===== config.mk =====
export PLATFORM = ihp-sg13g2
export DESIGN_NAME = rr_switch_allocator_4port
export DESIGN_NICKNAME = d
export VERILOG_FILES = /design/src/rtl/rr_switch_allocator_4port.sv
export SDC_FILE = /design/constraint.sdc
export NUM_CORES = 1
export LEC_CHECK = 0
export BUFFER_PORTS_ARGS = -buffer_cell sg13g2_buf_4
export CAP_MARGIN = 20
export CORE_MARGIN = 20
export CORE_UTILIZATION = 45
export CTS_CLUSTER_DIAMETER = 150
export DETAILED_ROUTE_END_ITERATION = 16
export PLACE_DENSITY = 0.67
export SYNTH_ARGS = -nofsm -noshare
export SYNTH_HDL_FRONTEND = slang
export SYNTH_SLANG_ARGS = --single-unit
export TNS_END_PERCENT = 10

===== constraint.sdc =====
create_clock -name clk -period 2.2 [get_ports clk]
set_input_delay 0.22 -clock clk [delete_from_list [all_inputs] [get_ports clk]]
set_output_delay 0.22 -clock clk [all_outputs]
set_load 0.02 [all_outputs]

===== src/rtl/rr_switch_allocator_4port.sv =====
// Registered round-robin switch allocator for the 4-port (X1, X2, Y, LOCAL)
// mesh router. Each output runs an independent IDLE/GRANT FSM, holds a grant
// for up to MAX_HOLD flits and then releases it for one bubble cycle.
// Port code for dst and sw: 0 none, 1 X1, 2 X2, 3 Y, 4 LOCAL (5-7 = none).
// Optional build macro SA_FIXED_PRIO_EN: replaces the round-robin pointers with
// fixed priority X1 > X2 > Y > LOCAL (MAX_HOLD still forces release).
module rr_switch_allocator_4port #(
  parameter int unsigned MAX_HOLD = 8,
  parameter int unsigned CNT_W    = 8
) (
  input  logic       clk,
  input  logic       rst_n,
  input  logic [2:0] port_x1_dst,
  input  logic [2:0] port_x2_dst,
  input  logic [2:0] port_y_dst,
  input  logic [2:0] port_local_dst,
  input  logic       out_x1_busy,
  input  logic       out_x2_busy,
  input  logic       out_y_busy,
  input  logic       out_local_busy,
  output logic       port_x1_en,
  output logic       port_x2_en,
  output logic       port_y_en,
  output logic       port_local_en,
  output logic [2:0] out_x1_sw,
  output logic [2:0] out_x2_sw,
  output logic [2:0] out_y_sw,
  output logic [2:0] out_local_sw,
  output logic       out_x1_valid,
  output logic       out_x2_valid,
  output logic       out_y_valid,
  output logic       out_local_valid
);

  localparam logic ST_IDLE  = 1'b0;
  localparam logic ST_GRANT = 1'b1;

  // Index 0..3 = X1, X2, Y, LOCAL for both inputs and outputs.
  logic [2:0]       dst     [4];
  logic [3:0]       busy;
  logic [3:0]       req     [4];   // req[o][i]: input i targets output o
  logic [1:0]       win_idx [4];
  logic [3:0]       win_req;
  logic [3:0]       valid;
  logic [3:0]       en;

  logic             state_q [4];
  logic             state_d [4];
  logic [2:0]       sw_q    [4];
  logic [2:0]       sw_d    [4];
  logic [CNT_W-1:0] hold_q  [4];
  logic [CNT_W-1:0] hold_d  [4];
`ifndef SA_FIXED_PRIO_EN
  logic [1:0]       ptr_q   [4];
  logic [1:0]       ptr_d   [4];
`endif

  assign dst[0] = port_x1_dst;
  assign dst[1] = port_x2_dst;
  assign dst[2] = port_y_dst;
  assign dst[3] = port_local_dst;
  assign busy   = {out_local_busy, out_y_busy, out_x2_busy, out_x1_busy};

`ifdef SA_FIXED_PRIO_EN
  function automatic logic [1:0] arb_pick(input logic [3:0] r);
    logic [1:0] pick;
    logic       found;
    pick  = '0;
    found = 1'b0;
    for (int unsigned i = 0; i < 4; i++) begin
      if (!found && r[i]) begin
        pick  = 2'(i);
        found = 1'b1;
      end
    end
    return pick;
  endfunction
`else
  // First requester after the last winner; k=4 wraps back to ptr itself.
  function automatic logic [1:0] arb_pick(input logic [3:0] r, input logic [1:0] ptr);
    logic [1:0] pick;
    logic [1:0] idx;
    logic       found;
    pick  = '0;
    idx   = '0;
    found = 1'b0;
    for (int unsigned k = 1; k <= 4; k++) begin
      idx = ptr + 2'(k);
      if (!found && r[idx]) begin
        pick  = idx;
        found = 1'b1;
      end
    end
    return pick;
  endfunction
`endif

  // Request matrix and per-output view of the current winner.
  always_comb begin
    logic [2:0] sw_m1;
    sw_m1 = '0;
    for (int unsigned o = 0; o < 4; o++) begin
      for (int unsigned i = 0; i < 4; i++) begin
        req[o][i] = (dst[i] == 3'(o + 1));
      end
      sw_m1      = sw_q[o] - 3'd1;
      win_idx[o] = sw_m1[1:0];
      win_req[o] = (state_q[o] == ST_GRANT) && req[o][win_idx[o]];
      valid[o]   = (state_q[o] == ST_GRANT) && !busy[o] && win_req[o];
    end
  end

  // Input pop enables: an input advances when any valid output selects it.
  always_comb begin
    for (int unsigned i = 0; i < 4; i++) begin
      en[i] = 1'b0;
      for (int unsigned o = 0; o < 4; o++) begin
        if (valid[o] && (sw_q[o] == 3'(i + 1))) en[i] = 1'b1;
      end
    end
  end

  // Per-output FSM next state: arbitrate in IDLE, hold/freeze/release in GRANT.
  always_comb begin
    logic [1:0] pick;
    pick = '0;
    for (int unsigned o = 0; o < 4; o++) begin
      state_d[o] = state_q[o];
      sw_d[o]    = sw_q[o];
      hold_d[o]  = hold_q[o];
`ifndef SA_FIXED_PRIO_EN
      ptr_d[o]   = ptr_q[o];
`endif
      case (state_q[o])
        ST_IDLE: begin
          if (!busy[o] && (|req[o])) begin
`ifdef SA_FIXED_PRIO_EN
            pick = arb_pick(req[o]);
`else
            pick = arb_pick(req[o], ptr_q[o]);
`endif
            state_d[o] = ST_GRANT;
            sw_d[o]    = {1'b0, pick} + 3'd1;
            hold_d[o]  = CNT_W'(1);
          end
        end
        default: begin
          if (!busy[o]) begin
            if (!win_req[o] || (hold_q[o] == CNT_W'(MAX_HOLD))) begin
              state_d[o] = ST_IDLE;
              sw_d[o]    = '0;
              hold_d[o]  = '0;
`ifndef SA_FIXED_PRIO_EN
              ptr_d[o]   = win_idx[o];
`endif
            end else begin
              hold_d[o] = hold_q[o] + CNT_W'(1);
            end
          end
        end
      endcase
    end
  end

  // FSM, select and hold registers; pointers reset to LOCAL so X1 goes first.
  always_ff @(posedge clk or negedge rst_n) begin
    if (!rst_n) begin
      for (int unsigned o = 0; o < 4; o++) begin
        state_q[o] <= ST_IDLE;
        sw_q[o]    <= '0;
        hold_q[o]  <= '0;
`ifndef SA_FIXED_PRIO_EN
        ptr_q[o]   <= 2'd3;
`endif
      end
    end else begin
      for (int unsigned o = 0; o < 4; o++) begin
        state_q[o] <= state_d[o];
        sw_q[o]    <= sw_d[o];
        hold_q[o]  <= hold_d[o];
`ifndef SA_FIXED_PRIO_EN
        ptr_q[o]   <= ptr_d[o];
`endif
      end
    end
  end

  assign out_x1_sw       = sw_q[0];
  assign out_x2_sw       = sw_q[1];
  assign out_y_sw        = sw_q[2];
  assign out_local_sw    = sw_q[3];
  assign out_x1_valid    = valid[0];
  assign out_x2_valid    = valid[1];
  assign out_y_valid     = valid[2];
  assign out_local_valid = valid[3];
  assign port_x1_en      = en[0];
  assign port_x2_en      = en[1];
  assign port_y_en       = en[2];
  assign port_local_en   = en[3];

endmodule


===== ihp-sg13g2_excerpts/config.mk =====
# From ihp-sg13g2/config.mk (excerpt)
# A value set with ?= is a default, which the design's own settings replace.
export DONT_USE_CELLS += \
sg13g2_lgcp_1 \
sg13g2_sighold \
sg13g2_slgcp_1 \
sg13g2_dfrbp_2
export CORE_MARGIN ?= 17.5
export PLACE_DENSITY ?= 0.65
export MIN_ROUTING_LAYER    ?= Metal2
export MAX_ROUTING_LAYER    ?= Metal5

===== ihp-sg13g2_excerpts/tech.lef =====
# From ihp-sg13g2/lef/sg13g2_tech.lef (excerpt)
LAYER Metal2
  TYPE ROUTING ;
  DIRECTION VERTICAL ;
  PITCH 0.48 ;
  WIDTH 0.20 ;
END Metal2
LAYER Metal3
  TYPE ROUTING ;
  DIRECTION HORIZONTAL ;
  PITCH 0.42 ;
  WIDTH 0.20 ;
END Metal3
LAYER Metal4
  TYPE ROUTING ;
  DIRECTION VERTICAL ;
  PITCH 0.48 ;
  WIDTH 0.20 ;
END Metal4
LAYER Metal5
  TYPE ROUTING ;
  DIRECTION HORIZONTAL ;
  PITCH 0.42 ;
  WIDTH 0.20 ;
END Metal5
# From ihp-sg13g2/lef/sg13g2_stdcell.lef (excerpt)
SITE CoreSite
  CLASS CORE ;
  SIZE 0.48 BY 3.78 ;
END CoreSite

===== ihp-sg13g2_excerpts/setRC.tcl =====
# From ihp-sg13g2/setRC.tcl (excerpt)
# Resistance in kohm and capacitance in pF, per um of wire. Final timing uses extracted values instead.
set_layer_rc -layer Metal2 -resistance 2.53519E-03 -capacitance 1.69121E-04
set_layer_rc -layer Metal3 -resistance 1.54329E-03 -capacitance 1.82832E-04
set_layer_rc -layer Metal4 -resistance 6.31424E-04 -capacitance 1.66454E-04
set_layer_rc -layer Metal5 -resistance 6.84051E-04 -capacitance 8.57431E-05
set_wire_rc -signal -resistance 2.07259E-03 -capacitance 1.73072E-04
set_wire_rc -clock -resistance 2.48603E-03 -capacitance 1.44812E-04

===== ihp-sg13g2_excerpts/cells.lib =====
/* Excerpt of the cell library that the flow read, with its values unchanged. It holds, for a
   selection of cell families, the type with the most instances after synthesis (run 1). Some cells
   of the worst setup path after synthesis (run 1) are included. Delay tables are given for some
   arcs of that path, cut to the rows and columns near its slews and loads. Other cells, attributes
   and tables are omitted. */
/* ihp-sg13g2/lib/sg13g2_stdcell_typ_1p20V_25C.lib */
library (sg13g2_stdcell_typ_1p20V_25C) {
  delay_model : table_lookup;
  capacitive_load_unit (1,pf);
  leakage_power_unit : "1pW";
  time_unit : "1ns";
  voltage_unit : "1V";
  nom_temperature : 25;
  nom_voltage : 1.2;
  operating_conditions (sg13g2_stdcell_typ_1p20V_25C) {
    process : 1;
    temperature : 25;
    voltage : 1.2;
  }
  lu_table_template (TIMING_DELAY_7x7ds1) {
    variable_1 : input_net_transition;
    variable_2 : total_output_net_capacitance;
  }
  cell (sg13g2_and2_2) {
    area : 10.8864;
    pin (X) {
      direction : "output";
      function : "(A*B)";
      timing () {
        related_pin : "B";
        timing_sense : positive_unate;
        timing_type : combinational;
        cell_rise (TIMING_DELAY_7x7ds1) {
          index_1 ("0.0186, 0.0966");
          index_2 ("0.001, 0.0468");
          values ( \
            "0.0863817, 0.164218", \
            "0.119986, 0.198528" \
          );
        }
      }
    }
    pin (A) {
      direction : "input";
      capacitance : 0.00253864;
      rise_capacitance : 0.00254264;
      fall_capacitance : 0.00253463;
    }
    pin (B) {
      direction : "input";
      capacitance : 0.00255322;
      rise_capacitance : 0.00261141;
      fall_capacitance : 0.00249503;
    }
  }
  cell (sg13g2_buf_8) {
    area : 23.5872;
    pin (X) {
      direction : "output";
      function : "A";
      timing () {
        related_pin : "A";
        timing_sense : positive_unate;
        timing_type : combinational;
        cell_rise (TIMING_DELAY_7x7ds1) {
          index_1 ("0.0186, 0.0966");
          index_2 ("0.001, 0.1872, 0.312");
          values ( \
            "0.0558704, 0.128711, 0.172578", \
            "0.0936785, 0.167695, 0.211413" \
          );
        }
      }
    }
    pin (A) {
      direction : "input";
      capacitance : 0.00856578;
      rise_capacitance : 0.00870885;
      fall_capacitance : 0.00842272;
    }
  }
  cell (sg13g2_dfrbpq_1) {
    area : 48.9888;
    cell_leakage_power : 510.516;
    pin (Q) {
      direction : "output";
      function : "IQ";
    }
    pin (CLK) {
      direction : "input";
      capacitance : 0.00276968;
      rise_capacitance : 0.00296935;
      fall_capacitance : 0.00253673;
    }
    pin (D) {
      direction : "input";
      capacitance : 0.00141962;
      rise_capacitance : 0.00140953;
      fall_capacitance : 0.00142972;
    }
    pin (RESET_B) {
      direction : "input";
      capacitance : 0.00508666;
      rise_capacitance : 0.00509659;
      fall_capacitance : 0.00507838;
    }
    ff (IQ,IQN) {
      clear : "RESET_B'";
      clocked_on : "CLK";
      next_state : "D";
    }
  }
  cell (sg13g2_mux4_1) {
    area : 38.1024;
    pin (X) {
      direction : "output";
      function : "(A0*(!S0*!S1))+(A1*(S0*!S1))+(A2*(!S0*S1))+(A3*(S0*S1))";
      timing () {
        related_pin : "A2";
        timing_sense : positive_unate;
        timing_type : combinational;
        cell_rise (TIMING_DELAY_7x7ds1) {
          index_1 ("0.0186, 0.0966, 0.174");
          index_2 ("0.001, 0.0234");
          values ( \
            "0.14247, 0.223085", \
            "0.176387, 0.257096", \
            "0.204682, 0.286403" \
          );
        }
      }
    }
    pin (A0) {
      direction : "input";
      capacitance : 0.0027824;
      rise_capacitance : 0.00282588;
      fall_capacitance : 0.00273892;
    }
    pin (A1) {
      direction : "input";
      capacitance : 0.00275974;
      rise_capacitance : 0.00280055;
      fall_capacitance : 0.00271894;
    }
    pin (A2) {
      direction : "input";
      capacitance : 0.00278105;
      rise_capacitance : 0.0028228;
      fall_capacitance : 0.0027393;
    }
    pin (A3) {
      direction : "input";
      capacitance : 0.00284281;
      rise_capacitance : 0.00288339;
      fall_capacitance : 0.00280222;
    }
    pin (S0) {
      direction : "input";
      capacitance : 0.00824878;
      rise_capacitance : 0.00983066;
      fall_capacitance : 0.0066669;
    }
    pin (S1) {
      direction : "input";
      capacitance : 0.00501805;
      rise_capacitance : 0.0050733;
      fall_capacitance : 0.0049628;
    }
  }
  cell (sg13g2_nand2_1) {
    area : 7.2576;
    cell_leakage_power : 81.2456;
    pin (Y) {
      direction : "output";
      function : "!(A*B)";
    }
    pin (A) {
      direction : "input";
      capacitance : 0.00288593;
      rise_capacitance : 0.00292764;
      fall_capacitance : 0.00284422;
    }
    pin (B) {
      direction : "input";
      capacitance : 0.00297812;
      rise_capacitance : 0.00309603;
      fall_capacitance : 0.0028602;
    }
  }
  cell (sg13g2_nand3_1) {
    area : 9.072;
    pin (Y) {
      direction : "output";
      function : "!(A*B*C)";
      timing () {
        related_pin : "C";
        timing_sense : negative_unate;
        timing_type : combinational;
        cell_fall (TIMING_DELAY_7x7ds1) {
          index_1 ("0.0966, 0.174, 0.3294, 0.6408");
          index_2 ("0.001, 0.0234");
          values ( \
            "0.0828929, 0.223763", \
            "0.099889, 0.250183", \
            "0.123249, 0.295429", \
            "0.153729, 0.37037" \
          );
        }
      }
    }
    pin (A) {
      direction : "input";
      capacitance : 0.00287977;
      rise_capacitance : 0.00291574;
      fall_capacitance : 0.0028438;
    }
    pin (B) {
      direction : "input";
      capacitance : 0.00300949;
      rise_capacitance : 0.00311491;
      fall_capacitance : 0.00290407;
    }
    pin (C) {
      direction : "input";
      capacitance : 0.00297917;
      rise_capacitance : 0.00310025;
      fall_capacitance : 0.00285809;
    }
  }
  cell (sg13g2_nor2b_1) {
    area : 9.072;
    pin (Y) {
      direction : "output";
      function : "!(A+!B_N)";
      timing () {
        related_pin : "B_N";
        timing_sense : positive_unate;
        timing_type : combinational;
        cell_rise (TIMING_DELAY_7x7ds1) {
          index_1 ("0.0186, 0.0966, 0.174, 0.3294");
          index_2 ("0.001, 0.0234");
          values ( \
            "0.0718906, 0.203199", \
            "0.105429, 0.236985", \
            "0.126989, 0.258726", \
            "0.15766, 0.290193" \
          );
        }
      }
    }
    pin (A) {
      direction : "input";
      capacitance : 0.00292348;
      rise_capacitance : 0.00299738;
      fall_capacitance : 0.00284958;
    }
    pin (B_N) {
      direction : "input";
      capacitance : 0.00226593;
      rise_capacitance : 0.00229613;
      fall_capacitance : 0.00223574;
    }
  }
  cell (sg13g2_o21ai_1) {
    area : 9.072;
    cell_leakage_power : 126.64;
    pin (Y) {
      direction : "output";
      function : "!((A1+A2)*B1)";
    }
    pin (A1) {
      direction : "input";
      capacitance : 0.00337155;
      rise_capacitance : 0.00346418;
      fall_capacitance : 0.00327892;
    }
    pin (A2) {
      direction : "input";
      capacitance : 0.0033406;
      rise_capacitance : 0.00352754;
      fall_capacitance : 0.00315366;
    }
    pin (B1) {
      direction : "input";
      capacitance : 0.00320963;
      rise_capacitance : 0.00329962;
      fall_capacitance : 0.00311964;
    }
  }
}

# Cells and area after synthesis (run 1), for the excerpt's cell types
[synth_cell_usage]
columns = ["cell", "count", "area_um2"]
rows = [
  ["dfrbpq_1", 56, 2743.4],
  ["o21ai_1", 56, 508.0],
  ["nand2_1", 48, 348.4],
  ["nand3_1", 19, 172.4],
  ["nor2b_1", 10, 90.7],
  ["mux4_1", 6, 228.6],
  ["and2_2", 3, 32.7],
  ["buf_8", 2, 47.2],
  ["types not in the excerpt (30)", 290, 2991.4],
  ["all cells", 490, 7162.7],
]

# Slew, load and delay along the worst setup path after synthesis (run 1)
# Ideal clock, no wire load.
[synth_launch]
path_type = "input port to output port"
port_arrival_ns = 0.2200
[synth_arcs]
columns = ["cell", "arc", "edge_in_out", "input_slew_ns", "load_cap_pF", "arc_delay_ns"]
rows = [
  ["nor2b_2", "B_N to Y", "rise to rise", 0.0000, 0.0052, 0.0819],
  ["and2_2", "B to X", "rise to rise", 0.0403, 0.0087, 0.1089],
  ["buf_8", "A to X", "rise to rise", 0.0371, 0.0214, 0.0728],
  ["mux4_1", "A2 to X", "rise to rise", 0.0250, 0.0197, 0.2127],
  ["nor2b_1", "B_N to Y", "rise to rise", 0.0998, 0.0231, 0.2361],
  ["nand3_1", "C to Y", "rise to fall", 0.2073, 0.0029, 0.1182],
  ["nand4_1", "C to Y", "fall to rise", 0.0672, 0.0200, 0.1141],
]
[synth_path_end]
arrival_ns = 1.1648
required_time_ns = 1.9800
path_slack_ns = 0.8152

==> reports/results.ini, run 1 <==
[outcome]
outcome = finished clean

[grt]
first_global_vias = 3574
grt_usage = 0.0689
antenna_found_initial = 0
grt_max_degree = 9
overflow = 0
grt_pass1_wl_mm = 22.4

[yosys]
synth_seq_cells = 56
yosys_warnings = 1
syn_inst = 490
synth_compound_gate_area_share = 0.176
syn_nets = 508
synthFlopType = dfrbpq_1
syn_avg_cell_area_um2 = 14.6
synth_area_leaders = dfrbpq_1 38%, o21ai_1 7.1%, nand2_1 4.9%
ys_seq_area_frac = 0.383
synth_top_area_frac = 0.383
synthDistinctLibCells = 38
synth_xor_xnor_area_share = 0.0122
syn_area_mm2 = 0.00716
synth_simple_gate_area_frac = 0.307
synthMuxAreaShare = 0.0547
yosysTopAreaCell = dfrbpq_1
synth_comb_area_leader = simple AND/OR/NAND/NOR gates

[layout]
drive_above_1_share = 0.136
antennaDiodeCount = 0
nets = 542
final_cell_mix = 56 x o21ai_1, 56 x dfrbpq_1, 48 x nand2_1
nFillCells = 895
area_growth_pct = 6.59

[critical_path]
crit_path_start_kind = input pin
crit_arrival_ns = 1.52
cp_slowest_stage_delay_ns = 0.31
crit_required_ns = 1.98
endpoint_kind = primary output
crit_path_frequent_cell = buf_4
crit_slowest_cell = nor3_1
crit_family = simple AND/OR/NAND/NOR gates
path_cells = buf_4, inv_2, or3_1, mux4_1, nor3_1, a221oi_1, o21ai_1, buf_4
critical_path_class = input pin to primary output
worstPathMaxFanout = 7
reg2reg_setup_slack_ns = 0.84
cp.buffers_inverters = 3

[cts]
cts_sinks = 56
tritoncts = done
clk_latency_ns = 0.24
clockBufferDepth = 2
numCtsBuffers = 9
postCtsSetupRepairBufs = 0
cts-resized-gates = 0
cts.clk_slew.worst_paths_ns = 0.05
cts_root_buf = buf_4
htreeDepth = 3
cts_hold_buf = 0

[die]
core_mm2 = 0.0152
tap_cells = 0
dieArea_mm2 = 0.0276
fp.dieW_um = 166
ios = 38
die-height_um = 166
rows = 32
start_util = 0.471

[pwr]
p_total_mw = 3.05
powerDensity_mw_per_mm2 = 399
power.leakage_nw = 507
p_comb_frac = 0.269
pwr-share-clk = 0.122
ir_worst_vdd_mv = 14.9
p_int_mw = 2.21
seqPwrFrac = 0.609
switchingPower_mw = 0.840
switching_share = 0.276

[route]
wl_per_cell_um = 26.2
vias_per_cell = 6.82
first_iter_violations = 163
drc = 0
ant_nets = 0
dr.pass1.iters = 4
drt_wl_total_mm = 13.7
vias = 3558

[timing]
slew_headroom = 0.864
fin_crit_sh = 0.792
setup_viol = 0
fin_setup_tns_ns = 0
holdWs_ns = 0.177
hold_viol = 0
fmax_ghz = 0.574
tightest_slew_ns = 0.342
layout_min_cycle_time_ns = 1.74
finClkSkew_ns = 0.00581
fanout_violations = 0
slew_viol_final = 0
rsz0062_at_grt = no

[placed_design]
post-dp-hpwl_mm = 10.8
port_buffers = 37
place_congestion = 0.501

[worst_hold_path]
hp-class = input pin to asynchronous set/reset pin

[run]
maxCapViolations = 0

[layer usage]
metal	GRT usage	up-vias	wire [um]
Metal3	0.112	90	6370
Metal5	0	-	0
Metal1	-	1841	-
Metal4	0.000974	0	555
Metal2	0.170	1627	6760
[cell type report]
class / instances / area, um^2 / area share
repair buffers: 55 / 668 / 0.0875
inverters: 27 / 152 / 0.0200
flip-flops and latches: 56 / 2740 / 0.359
clock buffers: 9 / 131 / 0.0171
multi-input cells: 375 / 3940 / 0.516
[cell usage after synthesis, types with 8 or more instances]
library cell  count
a22oi_1          14
nand3_1          19
nand2b_1         17
buf_2            10
o21ai_1          56
mux2_1            9
nor2_1           26
nand4_1           8
nor3_1           16
nand3b_1         12
nand2_1          48
inv_1            24
and2_1           23
nor2b_2           8
nor4_1           15
buf_1            14
a21o_1           21
dfrbpq_1         56
nor2b_1          10
a21oi_1          29
[through the flow]
step	setup WS, ns	std cells	utilization	cell area, um^2
after global routing	0.371	522	0.502	7640
after CTS	0.455	522	0.502	7640
after global placement	0.458	513	0.493	7500
final	0.457	522	0.502	7640
after detailed placement	0.458	513	0.493	7500
after floorplan	0.815	490	-	7160
[power groups by stage]
stage                     clock (mW)  combinational [mW]  sequential, mW
after detailed placement           0               0.825            1.87
after global placement             0               0.811            1.87
after floorplan                    0               0.696            1.77
after global routing           0.421               0.908            1.88
final                          0.371               0.821            1.85
after CTS                      0.385               0.827            1.85
[sequential cells by signal (all words and copies together) (netlist names)]
register      count
hold_q           32
out_local_sw      3
out_x1_sw         3
out_x2_sw         3
out_y_sw          3
ptr_q             8
state_q           4
[worst paths after layout]
path / startpoint / endpoint / cells past startpoint
max: port_x1_dst[1] / port_x2_en / 8
min: rst_n / hold_q[6]$_DFFE_PN0P_ / 1
max reg2reg: out_y_sw[0]$_DFFE_PN0P_ / hold_q[9]$_DFFE_PN0P_ / 5
min reg2reg: hold_q[15]$_DFFE_PN0P_ / hold_q[15]$_DFFE_PN0P_ / 2
max in group asynchronous: rst_n / hold_q[23]$_DFFE_PN0P_ / 3
min in group clk: out_y_busy / hold_q[8]$_DFFE_PN0P_ / 3
[worst reg2reg max path, delay by kind of cell, from the launching register on]
kind / cells / stage delay, ns
multiplexers: 1 / 0.29
AND/OR/NAND/NOR: 4 / 0.67
flip-flops: 1 / 0.30
[logic make-up after synthesis]
family | count (synthesis)
AO/OA/AOI/OAI | 125
XOR/XNOR | 6
buffers and inverters | 59
flip-flops | 56
multiplexers | 15
AND/OR/NAND/NOR | 229
Power figures use the tool's default switching activity.
==> run 2, diff against run 1 <==
Settings changed: ABC_AREA set to 1, PLACE_DENSITY 0.67 to 0.66.
Clock period 2.2 ns to 1.7 ns, I/O delays scaled along.
==> run 2 against run 1 <==
Worst hold slack worse by 0.030 ns. Setup slack worse by 0.32 ns. Clock skew rose by 0.0022 ns. Utilization increased by 0.98 points. Combinational power grew 140%. Sequential cell count unchanged. Largest cell class unchanged. Largest power group unchanged. Non-clock buffer count shrank 5. Final area rose by 8.3%. Sequential share of layout area shrank 2.6 points. Total power up 64%.
==> reports/results.ini, run 2 <==
[outcome]
outcome = finished clean

[die]
fp.dieW_um = 170
rows = 33
dieArea_mm2 = 0.0289
core_mm2 = 0.0162
start_util = 0.470
die-height_um = 170
tap_cells = 0
ios = 38

[route]
wl_per_cell_um = 20.8
drc = 0
wl_metal3_mm = 6.53
vias = 4117
wl_metal4_um = 365
wl_metal2_mm = 7.62
drt_wl_total_mm = 14.5
dr.pass1.iters = 4
vias_per_cell = 5.89
highest_layer = Metal4
ant_nets = 0
first_iter_violations = 188

[yosys]
syn_avg_cell_area_um2 = 11.7
synth_top_area_frac = 0.361
synth_area_leaders = dfrbpq_1 36%, nand2_1 16%, nand3_1 7.8%
yosysMostFrequentCell = nand2_1
ys_top_cells_by_count = 172 x nand2_1, 95 x inv_1, 67 x nor2_1
synth_seq_cells = 56
yosys_warnings = 1
syn_nets = 665
syn_inst = 647
syn_area_mm2 = 0.00760
yosysTopAreaCell = dfrbpq_1
synthDistinctLibCells = 29
synthFlopType = dfrbpq_1
ys_seq_area_frac = 0.361

[layout]
final_cell_mix = 171 x nand2_1, 94 x inv_1, 66 x nor2_1
antennaDiodeCount = 0
largest_registers = hold_q: 32 flops, ptr_q: 8 flops, state_q: 4 flops
largest_register_ff_count = 32
area_growth_pct = 8.83
top_register = hold_q
layout_commonest_cell = nand2_1
multi_input_area_mm2 = 0.00413
nFillCells = 985
drive_above_1_share = 0.130
finish.utilization = 0.512
register_area_mm2 = 0.00275
nets = 719

[timing]
hold_viol = 0
fin_setup_tns_ns = 0
slew_headroom = 0.886
setup_viol = 0
fanout_violations = 0
slew_viol_final = 0
holdWs_ns = 0.146
fin_crit_sh = 0.920
finClkSkew_ns = 0.00798
tightest_slew_ns = 0.286
layout_min_cycle_time_ns = 1.56
fmax_ghz = 0.639

[critical_path]
rr_startpoint = ptr_q[0]$_DFFE_PN1P_
r2r_cells = 12
crit_path_start_kind = flop
crit_required_ns = 1.53
crit_start = out_x1_sw[1]$_DFFE_PN0P_
crit_arrival_ns = 1.39
path_cells = nand2_1, nand2b_1, o21ai_1, nor3_2, nor2_1, nand2b_1, nor2_1, nor2_1, nand3_1, buf_4
crit_path_frequent_cell = nor2_1
endpoint_kind = primary output
critical_path_class = flop to primary output
crit_slowest_cell = dfrbpq_2
rr_endpoint = out_local_sw[2]$_DFFE_PN0P_
worstPathMaxFanout = 6
cp_slowest_stage_delay_ns = 0.22
reg2reg_setup_slack_ns = 0.37

[placed_design]
port_buffers = 37
place_congestion = 0.489
post-dp-hpwl_mm = 12.1

[cts]
tritoncts = done
htreeDepth = 3
cts_root_buf = buf_4
clk_latency_ns = 0.24
cts_hold_buf = 0
postCtsSetupRepairBufs = 0
numCtsBuffers = 9
cts_sinks = 56
clockBufferDepth = 2
cts.clk_slew.worst_paths_ns = 0.05

[grt]
grt_usage = 0.0702
first_global_vias = 4033
grt_max_degree = 9
antenna_found_initial = 0
grt_pass1_wl_mm = 23.9
overflow = 0

[pwr]
powerDensity_mw_per_mm2 = 603
power.leakage_nw = 525
ir_worst_vdd_mv = 17.4

[run]
maxCapViolations = 0

[worst_hold_path]
hp-class = input pin to asynchronous set/reset pin

-- run 2: cell types whose count changed after synthesis, sizes merged, moves of 12 or more --
cell | before | now
o21ai | 56 | 37
nand2 | 50 | 179
a21oi | 30 | 18
and2 | 26 | 1
inv | 27 | 107
buf | 32 | 7
nor2 | 26 | 75
nand3 | 19 | 65
a21o | 21 | 3
-- run 2: power by group --
group	switching [mW]	internal [mW]	total (mW)
Clock	0.277	0.196	0.473
Sequential	0.263	2.25	2.52
Combinational	1.23	0.764	1.99
Total	1.77	3.21	4.99
-- run 2: worst max-delay path: cells and delay by family, from the launching register on --
family                 cells  cell delay [ns]
buffers and inverters      1             0.11
AOI/OAI and AO/OA          1             0.06
DFF                        1             0.22
and+or+nand+nor            8             0.76
-- run 2: how the worst max path moves through the flow --
stage	end	slack [ns]	cells after the start
final	port_x1_en	0.14	10
after floorplan	port_x2_en	0.40	8
after detailed placement	port_x2_en	0.20	13
after global routing	port_x2_en	-0.01	9
after global placement	port_x2_en	0.23	13
after CTS	port_x2_en	0.04	11
-- run 2: kinds of logic after synthesis --
group           share of synthesized area
simple gates                        0.443
buf+inv                            0.0974
compound gates                     0.0792
flops                               0.361
xor+xnor                           0.0191
-- run 2: layout make-up --
cell class,count,area share
clock buffers,9,0.0158
inverters,107,0.0755
multi-input cells,477,0.499
flip-flops and latches,56,0.333
repair buffers,50,0.0763
-- run 2: repair_timing --
item                                    in CTS  in global routing
hold endpoints to repair                     0                  0
gates resized for setup                      0                 10
endpoints found under the setup margin       0                  4
-- run 2: layer usage --
| layer | vias to the layer above | track usage |
|---|---|---|
| Metal5 | - | 0 |
| Metal4 | 0 | 0 |
| Metal3 | 71 | 0.114 |
| Metal2 | 1825 | 0.174 |
| Metal1 | 2221 | - |
-- run 2: through the flow --
| stage | instance area [um^2] | setup slack [ns] | instances | total power [mW] |
|---|---|---|---|---|
| 2_1_floorplan | 7600 | 0.400 | 647 | 3.97 |
| 3_3_place_gp | 8110 | 0.229 | 690 | 4.46 |
| 6_report | 8270 | 0.135 | 699 | 4.99 |
| 4_1_cts | 8240 | 0.0418 | 699 | 5.00 |
| 5_1_grt | 8270 | -0.0109 | 699 | 5.34 |
| 3_5_place_dp | 8110 | 0.203 | 690 | 4.52 |
==> run 3, diff against run 2 <==
Clock period 1.7 ns to 1.92 ns, I/O delays scaled along.
==> run 3 against run 2 <==
Critical path depth unchanged. Final cell count unchanged. Die area unchanged. First-iteration DRC count decreased by 4.3%. Final area decreased by 0.33%. Clock-buffer cell count unchanged. Critical path type unchanged. Largest cell class unchanged. Highest routed layer is now Metal5.
==> reports/results.ini, run 3 (synthesis gave the netlist of run 2 again) <==
[timing]
tightest_slew_ns = 0.335
fanout_violations = 0
fmax_ghz = 0.593
fin_crit_sh = 0.879
setup_viol = 0
slew_viol_final = 0
finClkSkew_ns = 0.00805
layout_min_cycle_time_ns = 1.69
rsz0062_at_grt = no
hold_viol = 0
fin_ws_ns = 0.232
fin_setup_tns_ns = 0
slew_headroom = 0.866
holdWs_ns = 0.174

[grt]
grt_max_degree = 9
grt_pass1_wl_mm = 24.3
antenna_found_initial = 0
first_global_vias = 4110
grt_usage = 0.0721
overflow = 0

[placed_design]
port_buffers = 37
placed_area_mm2 = 0.00811
pre_cts_slack_ns = 0.309
post-dp-hpwl_mm = 12.3
place_congestion = 0.486

[layout]
largest_registers = hold_q: 32 flops, ptr_q: 8 flops, state_q: 4 flops
drive_above_1_share = 0.116
register_area_mm2 = 0.00274
final_cell_mix = 172 x nand2_1, 95 x inv_1, 67 x nor2_1
nets = 719
antennaDiodeCount = 0
final_area_mm2 = 0.00824
nFillCells = 1004
area_growth_pct = 8.47
multi_input_area_mm2 = 0.00412
largest_register_ff_count = 32
top_register = hold_q
layout_commonest_cell = nand2_1
finish.utilization = 0.510

[cts]
cts_sinks = 56
cts-resized-gates = 0
clk_latency_ns = 0.23
cts_hold_buf = 0
htreeDepth = 3
clockBufferDepth = 2
tritoncts = done
postCtsSetupRepairBufs = 0
cts.clk_slew.worst_paths_ns = 0.06
cts_root_buf = buf_4
numCtsBuffers = 9

[die]
fp.dieW_um = 170
rows = 33
tap_cells = 0
die-height_um = 170
dieArea_mm2 = 0.0289
ios = 38
start_util = 0.470
core_mm2 = 0.0162

[route]
wl_per_cell_um = 21.0
drt_wl_total_mm = 14.7
vias_per_cell = 5.93
ant_nets = 0
wl_metal3_mm = 6.60
highest_layer = Metal5
wl_metal2_mm = 7.53
drc = 0
wl_metal4_um = 475
vias = 4148
first_iter_violations = 180
dr.pass1.iters = 4

[pwr]
powerDensity_mw_per_mm2 = 534
power.leakage_nw = 522
ir_worst_vdd_mv = 11.5

[critical_path]
crit_required_ns = 1.73
crit_arrival_ns = 1.50
crit_path_start_kind = flop
endpoint_kind = primary output
worstPathMaxFanout = 6
critical_path_class = flop to primary output

[outcome]
outcome = finished clean

[worst_hold_path]
hp-class = input pin to asynchronous set/reset pin

[run]
maxCapViolations = 0

## run 3: path summary, 6_finish.rpt
kind / from / endpoint / slack [ns] / depth (start not counted)
max: out_x1_sw[1]$_DFFE_PN0P_ / port_x1_en / 0.23 / 10
min: rst_n / ptr_q[4]$_DFFE_PN1P_ / 0.17 / 1
max reg2reg: ptr_q[2]$_DFFE_PN1P_ / out_y_sw[1]$_DFFE_PN0P_ / 0.57 / 13
min reg2reg: hold_q[2]$_DFFE_PN0P_ / hold_q[2]$_DFFE_PN0P_ / 0.31 / 2
max in group asynchronous: rst_n / hold_q[4]$_DFFE_PN0P_ / 1.19 / 3
min in group clk: out_x1_busy / state_q[3]$_DFF_PN0_ / 0.20 / 4
## run 3: per-layer routing
| layer | GRT usage | vias to the layer above |
|---|---|---|
| Metal1 | - | 2211 |
| Metal5 | 0 | - |
| Metal2 | 0.179 | 1855 |
| Metal3 | 0.116 | 77 |
| Metal4 | 0.000160 | 5 |
## run 3: worst max-delay path: stages, from the launching register on
cell and delay [ns]:
dfrbpq_1 0.25, nand2_1 0.12, nand2b_1 0.11, o21ai_1 0.06, nor3_1 0.10, nor2_1 0.13
nand2b_1 0.11, nor2_1 0.15, nor2_1 0.07, nand3_1 0.06, buf_4 0.11
## run 3: area by class of cell
cell class                 instances  share of cell area
timing repair buffer              50              0.0766
clock buffer                       9              0.0158
sequential                        56               0.333
multi-input combinational        477               0.499
inverter                         107              0.0755
## run 3: report_power, final
part / switching [mW] / internal [mW]
Combinational: 1.11 / 0.675
Sequential: 0.214 / 1.99
Clock: 0.242 / 0.173
## run 3: per-stage QoR
step / power, mW / instances
detailed placement: 4.00 / 690
floorplan: 3.51 / 647
CTS: 4.42 / 699
finish: 4.40 / 699
global route: 4.72 / 699
global placement: 3.96 / 690
